===== src/rtl/dmux8way16_stream.sv =====
// -----------------------------------------------------------------------------
// dmux8way16_stream
//
// Purpose:
//   Routes a valid/ready input stream into one of eight output channels.
//   Each output channel owns a small FIFO of DEPTH entries.
//   A word pushed at rising edge N becomes visible on its channel after edge N.
//   There is no same-cycle bypass and no full-bypass path.
//
// Handshake semantics (all ports):
//   A transfer happens on a rising edge where valid and ready are both 1.
//   Ready never depends on valid.
//   in_ready   = NOT full[in_sel] (or NOT any-full for a broadcast).
//   out_valid[k] = channel k FIFO is non-empty.
//   A pop of channel k happens when out_valid[k] && out_ready[k].
//
// Ports:
//   clk          single clock, rising edge
//   rst_n        asynchronous active-low reset
//   in_valid     upstream word present
//   in_ready     block accepts the word this cycle
//   in_data      word to route (WIDTH bits)
//   in_sel       destination channel 0..7
//   in_bcast     (only with DMUX8WAY16_BCAST_EN) write the word to all channels
//   out_valid    per-channel "head word present"
//   out_ready    per-channel consumer ready
//   out_data     channel k head word at [k*WIDTH +: WIDTH]; zero while empty
//   accept_cnt   number of accepted words since reset, wraps at 16 bits
//
// Configuration macro:
//   DMUX8WAY16_BCAST_EN  adds the in_bcast port and the broadcast push.
//                        When it is undefined, the block behaves as if in_bcast
//                        were tied to 0.
// -----------------------------------------------------------------------------
module dmux8way16_stream #(
  parameter int WIDTH = 16,
  parameter int DEPTH = 2
) (
  input  logic               clk,
  input  logic               rst_n,
  input  logic               in_valid,
  output logic               in_ready,
  input  logic [WIDTH-1:0]   in_data,
  input  logic [2:0]         in_sel,
`ifdef DMUX8WAY16_BCAST_EN
  input  logic               in_bcast,
`endif
  output logic [7:0]         out_valid,
  input  logic [7:0]         out_ready,
  output logic [8*WIDTH-1:0] out_data,
  output logic [15:0]        accept_cnt
);

  localparam int AW = (DEPTH > 1) ? $clog2(DEPTH) : 1;
  localparam int CW = $clog2(DEPTH + 1);
  localparam logic [CW-1:0] FULL_CNT = CW'(DEPTH);

  logic       w_bcast;
  logic [7:0] w_full;
  logic       w_accept;
  logic [15:0] r_accept_cnt;

`ifdef DMUX8WAY16_BCAST_EN
  assign w_bcast = in_bcast;
`else
  assign w_bcast = 1'b0;
`endif

  // A broadcast needs room in every channel, so any full channel stalls it.
  assign in_ready   = w_bcast ? ~(|w_full) : ~w_full[in_sel];
  assign w_accept   = in_valid & in_ready;
  assign accept_cnt = r_accept_cnt;

  always_ff @(posedge clk or negedge rst_n) begin
    if (!rst_n) begin
      r_accept_cnt <= 16'h0000;
    end else if (w_accept) begin
      r_accept_cnt <= r_accept_cnt + 16'h0001;
    end
  end

  genvar k;
  generate
    for (k = 0; k < 8; k++) begin : g_ch
      logic [WIDTH-1:0] r_mem [DEPTH];
      logic [AW-1:0]    r_wr_ptr;
      logic [AW-1:0]    r_rd_ptr;
      logic [CW-1:0]    r_count;
      logic             w_push;
      logic             w_pop;

      assign w_full[k]    = (r_count == FULL_CNT);
      assign out_valid[k] = (r_count != '0);
      assign w_push       = w_accept & (w_bcast | (in_sel == 3'(k)));
      assign w_pop        = out_valid[k] & out_ready[k];

      // Storage is not reset; the head is gated by occupancy so stale words
      // from before a reset are never visible.
      assign out_data[k*WIDTH +: WIDTH] = out_valid[k] ? r_mem[r_rd_ptr] : '0;

      always_ff @(posedge clk) begin
        if (w_push) begin
          r_mem[r_wr_ptr] <= in_data;
        end
      end

      // Pointers wrap naturally because DEPTH is a power of two.
      always_ff @(posedge clk or negedge rst_n) begin
        if (!rst_n) begin
          r_wr_ptr <= '0;
          r_rd_ptr <= '0;
          r_count  <= '0;
        end else begin
          if (w_push) begin
            r_wr_ptr <= r_wr_ptr + AW'(1);
          end
          if (w_pop) begin
            r_rd_ptr <= r_rd_ptr + AW'(1);
          end
          case ({w_push, w_pop})
            2'b10:   r_count <= r_count + CW'(1);
            2'b01:   r_count <= r_count - CW'(1);
            default: r_count <= r_count;
          endcase
        end
      end
    end
  endgenerate

endmodule


===== config.mk =====
export PLATFORM = asap7
export DESIGN_NAME = dmux8way16_stream
export DESIGN_NICKNAME = d
export VERILOG_FILES = /design/src/rtl/dmux8way16_stream.sv
export SDC_FILE = /design/constraint.sdc
export NUM_CORES = 1
export LEC_CHECK = 0
export ABC_CLOCK_PERIOD_IN_PS = 300
export BUFFER_PORTS_ARGS = -buffer_cell BUFx3_ASAP7_75t_R
export CELL_PAD_IN_SITES_DETAIL_PLACEMENT = 0
export CELL_PAD_IN_SITES_GLOBAL_PLACEMENT = 1
export CORE_MARGIN = 1
export CORE_UTILIZATION = 42
export CORNER = TC
export DETAILED_ROUTE_END_ITERATION = 10
export PLACE_DENSITY_LB_ADDON = 0.12
export SKIP_LAST_GASP = 1
export SYNTH_ARGS = -nofsm -noshare
export SYNTH_HDL_FRONTEND = slang
export SYNTH_SLANG_ARGS = --single-unit
export TNS_END_PERCENT = 5

===== constraint.sdc =====
# times in ps, capacitances in fF
create_clock -name clk -period 300 [get_ports clk]
set_input_delay 15 -clock clk [delete_from_list [all_inputs] [get_ports clk]]
set_output_delay 15 -clock clk [all_outputs]
set_load 10 [all_outputs]

== Word-level counts from Yosys, hierarchy flattened ==
Memory sizes are Yosys's and may differ from the RTL's.
Cells that the tools add are included.
W data, S select, Z words.
Storage, ports and cells
  output and inout bits: 153
  memories kept: 8
  word-level logic and storage cells: 167
  RAM bits: 256
  input port bits: 30
  bits in registers: 48
Memories
  g_ch[0].r_mem: words 2, width 16, rd ports 1, clocked after memory_dff 0, write ports 1, line 85  | logic [WIDTH-1:0] r_mem [DEPTH];
  g_ch[1].r_mem: words 2, width 16, rd ports 1, clocked after memory_dff 0, write ports 1, line 85
  g_ch[2].r_mem: words 2, width 16, rd ports 1, clocked after memory_dff 0, write ports 1, line 85
  g_ch[3].r_mem: words 2, width 16, rd ports 1, clocked after memory_dff 0, write ports 1, line 85
  g_ch[4].r_mem: words 2, width 16, rd ports 1, clocked after memory_dff 0, write ports 1, line 85
  g_ch[5].r_mem: words 2, width 16, rd ports 1, clocked after memory_dff 0, write ports 1, line 85
  +2 memories
Operators by class
  add/subtract/negate cells: 33
  muxes and demuxes: 34
  bitwise operators: 18
  order comparisons: 1
  reductions and logical operators: 17
  eq/ne operators: 31
Operators by type and width (number)
  $mux W16: 8
  $eq A2 B2 Y1 const B: 16
  $pmux W2 S2: 8
  $reduce_bool A2 Y1: 16
  $and A1 B1 Y1: 17
  $mux W1: 17
  $add A1 B1 Y1 const B: 16
  $add A16 B1 Y16 const B: 1
  $add A2 B1 Y2 const B: 8
  $eq A2 B1 Y1 const B: 8
  $sub A2 B1 Y2 const B: 8
  $eq A3 B3 Y1 const B: 4
  $eq A3 B2 Y1 const B: 2
  $lt A3 B4 Y1 const B: 1
  $bmux W1 S3: 1
  $eq A3 B1 Y1 const B: 1
  $logic_not A3 Y1: 1
  $not A1 Y1: 1

== Longest topological paths before layout ==
  depth after elaboration: 8
  mapped depth: 11
  gate-level depth less buffers: 6

== Worst setup path after synthesis ==
No wires, ideal clock.
  kind: register to register
  from: register g_ch[5].r_count[0]
  to: register g_ch[1].r_count[1]
  data arrival time: 307.8 ps
  library setup time: 28.2 ps
  clock period less this slack: 335.9 ps
  stages on the path, launching flop included: 8
  path buffers: 1
  data required time: 271.8 ps
  path slack: -35.9 ps
  path through: DFFASRHQNx1 INVx1 OA211x2 OR5x1 BUFx3 AND2x2 AND5x1 AOI211x1
On the way
  longest elaborated chain between the ends: 8
  elaborated cells on any way between the ends: 10
  those cells by class: eq/ne (3); mux (3); bitwise (3); reduce/logical (1)
RTL lines
  start, declared: line 88  | logic [CW-1:0] r_count;
  start signal, assigned: line 121  | 2'b10: r_count <= r_count + CW'(1);
  start signal, assigned: line 122  | 2'b01: r_count <= r_count - CW'(1);
  start signal, assigned: line 123  | default: r_count <= r_count;
  $eq A2 B2 Y1 (*): line 92  | assign w_full[k] = (r_count == FULL_CNT);
  $bmux W1 S3 (*): line 70  | assign in_ready = w_bcast ? ~(|w_full) : ~w_full[in_sel];
  $mux W1 (not written as such) (*): line 70
  $not A1 Y1 (*): line 70
  via in_ready: line 42  | output logic in_ready,
  $and A1 B1 Y1 (*): line 71  | assign w_accept = in_valid & in_ready;
  $and A1 B1 Y1 (*): line 94  | assign w_push = w_accept & (w_bcast | (in_sel == 3'(k)));
  $eq A2 B1 Y1 or $eq A2 B2 Y1 (tied branches): line 120  | case ({w_push, w_pop})
  $pmux W2 S2 or $reduce_bool A2 Y1 (tied branches)
  end signal, assigned: line 121
  end signal, assigned: line 122
  end signal, assigned: line 123
  end, declared: line 88
Mark *: on every way through the listed nets, which the timed path passes. The rest lies on a longest branch. The select of a mux whose other input is x is not followed.
A chain may end at the register's enable or synchronous reset.

== Worst setup path after layout ==
  from: register g_ch[1].r_count[1]
  to: output port in_ready
On the way
  longest elaborated chain between the ends: 4
RTL lines (line)
  $eq A2 B2 Y1: 92
  $bmux W1 S3: 70
  $mux W1 (not written as such): 70
  $not A1 Y1: 70
  end, declared: 42
Every way passes these cells. The select of a mux whose other input is x is not followed.

==> summary.txt <==
Route
  • Via count: around 14000
  • Pre-antenna DRT Iters: 3
  • Drt drc: 0
  • Wire length per cell: 2.29 µm
  • Final ANT Viol Nets: 0
  • Routed vias/inst: just under 7
  • Drt total wl: between 4 and 5 mm
  • Initial DRC count: 329

Layout
  • Final #Nets: 1885
  • Final Instance Area: roughly 240 µm²
  • Fill cell count: ~2500
  • Finished Layout Cells: 2028
  • Area grow syn2layout: 19.3%
  • Ratio of cells with drive above 1 in the final layout: 0.323
  • Antenna Cells: 0

STA
  • Skew final: approximately 9.3 ps
  • Fin crit period: approximately 330 ps
  • Post-route setup slack: -27.7 ps
  • Final setup TNS: -3500 ps
  • Max-slew violation count: 0
  • Max_slew headroom: 0.244
  • Final hold vios: 0
  • Final setup fails: 313
  • RSZ-0062 raised after global routing: yes
  • Fin crit share: 1.09
  • Worst Tran Pin Value: 242 ps
  • Fmax: 3050 MHz

Critical path
  • Worst-path maximum fanout: 3
  • WS Path Type: reg -> out
  • Setup crit end kind: primary output
  • Reg2Reg Depth: 8
  • Crit path required time: roughly 290 ps
  • Startpoint types: flop
  • Critical Path AT: roughly 310 ps

Synthesis
  • Cell variety after synth: 31
  • Synth async-reset ratio: 0.158
  • Count leader, synth: DFFHQNx1
  • Synth area leaders: DFFHQNx1, AO21x1, NOR2x1
  • Synth top area share: 0.368
  • Syn_area_per_cell: ~0.13 µm²
  • Post-synthesis register bit count: between 300 and 400
  • Top FF cell, synth: DFFHQNx1
  • Synthesized instance count: ~1500
  • Top post-synthesis cells by count: DFFHQNx1, AO21x1, NOR2x1
  • Ys Warns: 1
  • Largest area contributor in the netlist: DFFHQNx1
  • Sequential fraction of the synthesis area: 0.457
  • Synth Cell Area: 203 µm²

Floorplan
  • DIE HEIGHT: between 20 and 25 µm
  • Chip width: about 24 µm
  • Die Area: roughly 580 µm²
  • Placeable Area: around 480 µm²
  • I/O pin total: 183
  • Initial Util: 0.423
  • # rows: 81

Power
  • Final Power: 0.00829 W
  • Power per cell area: between 30000 and 40000 nW/µm²
  • Maximum VDD drop: 0.0168 V
  • LEAKAGE: between 200 and 250 nW

Placement
  • Port buffer count: 182
  • DP Wirelength: approximately 3 mm
  • GPL Wtd Cong: roughly 0.55
  • Post-Place Cells: 1919
  • Area after DPL: 227 µm²
  • Dpl ws: -12.1 ps

Clock tree
  • Clk slew on worst S/H paths: between 15 and 20 ps
  • Max Root-Sink Buffers: 3
  • Worst-skew pair later-pin latency: about 88 ps
  • Clock Sink Count: between 300 and 400
  • Root Driver: BUFx8
  • Htree depth: 1
  • TritonCTS clock tree: done
  • CTS Buf Count: 18

Hold path
  • Worst hold path type: in -> async

Global routing
  • Largest net degree at the start of global routing: 49
  • First-pass GRT wire length: about 7.0 mm
  • Vias in the first global route: 12400
  • GRT Resource Usage Total: 0.0945
  • Remaining global-route overflow: 0

Run status
  • Status: complete, but fails checks
  • Violated checks: negative setup slack

Job
  • Max_cap viols: 0
-- worst paths after layout --
| kind | from | to | slack (ps) |
|---|---|---|---|
| max | g_ch[1].r_count[1] | in_ready | -28 |
| min | rst_n | accept_cnt[11] | 3 |
| max reg2reg | g_ch[1].r_count[1] | g_ch[2].r_mem[1][7] | -23 |
| min reg2reg | g_ch[3].r_mem[0][11] | g_ch[3].r_mem[0][11] | 52 |
| max in group asynchronous | rst_n | g_ch[5].r_count[1] | 241 |
| min in group clk | in_sel[2] | g_ch[4].r_wr_ptr | 7 |
-- layout by cell type (no fill, tap or decap), types with 9 or more instances in the layout --
master / n
AND2x2: 18
AND3x1: 20
AO21x1: 235
BUFx16f: 16
BUFx2: 63
BUFx3: 234
BUFx4f: 9
BUFx6f: 58
DFFASRHQNx1: 48
DFFHQNx1: 256
INVx1: 177
NAND2x1: 172
NOR2x1: 229
OA211x2: 132
OAI21x1: 33
TIEHIx1: 48
XNOR2x2: 43
-- logic make-up after synthesis --
family                 Yosys count  share of synthesized area
XOR/XNOR                        44                     0.0348
buffers and inverters          293                     0.0822
AO/OA/AOI/OAI                  424                      0.214
other                            1                   0.000215
flip-flops                     304                      0.457
AND/OR/NAND/NOR                481                      0.212
-- worst max-delay path, cell delays in order (launching register included) --
cell	delay (ps)
DFFASRHQNx1	70
OA211x2	38
OR5x1	52
BUFx6f	22
AND2x4	20
BUFx12f	19
-- flip-flops by register name (all words and copies together) (netlist names) --
signal,count
g_ch.r_mem,256
accept_cnt,16
g_ch.r_count,16
g_ch.r_rd_ptr,8
g_ch.r_wr_ptr,8
-- power by group --
part           leakage [nW]  switching [W]  internal (W)
sequential             67.2       0.000461       0.00228
clock                  10.2       0.000427      0.000444
combinational           124        0.00274       0.00193
-- through the flow --
step / hold slack (ps) / util
final: 2.52 / 0.505
after global routing: 4.09 / 0.505
after CTS: 4.10 / 0.500
after detailed placement: 47.0 / 0.474
after global placement: 48.0 / 0.474
after floorplan: -6.16 / -
-- per-layer routing --
metal  global-route usage  up-vias  wire (µm)
M7                      0        -          0
M3                  0.188      523       2200
M4                 0.0206      114        284
M5                 0.0146        2        109
M1                      -     5580          -
M2                  0.237     7707       2050
M6                      0        0          0
-- timing repair --
item	4_1_cts	5_1_grt
gates cloned	0	4
setup buffers	8	5
resized for setup	10	58
endpoints found under the setup margin	156	409
hold buffers	61	0
pin swaps	5	8
hold endpoints to repair	328	0
-- area by class of cell --
type,count,area [µm²],area share
Clock buffer,26,6.39,0.0264
Timing Repair Buffer,358,34.1,0.141
Sequential cell,304,92.8,0.383
Tie cell,48,2.10,0.00867
Clock inverter,5,0.612,0.00253
Tap cell,162,4.72,0.0195
Inverter,176,7.70,0.0318
Multi-Input combinational cell,949,93.7,0.387
Note: power is estimated with default switching activity, not from simulation.
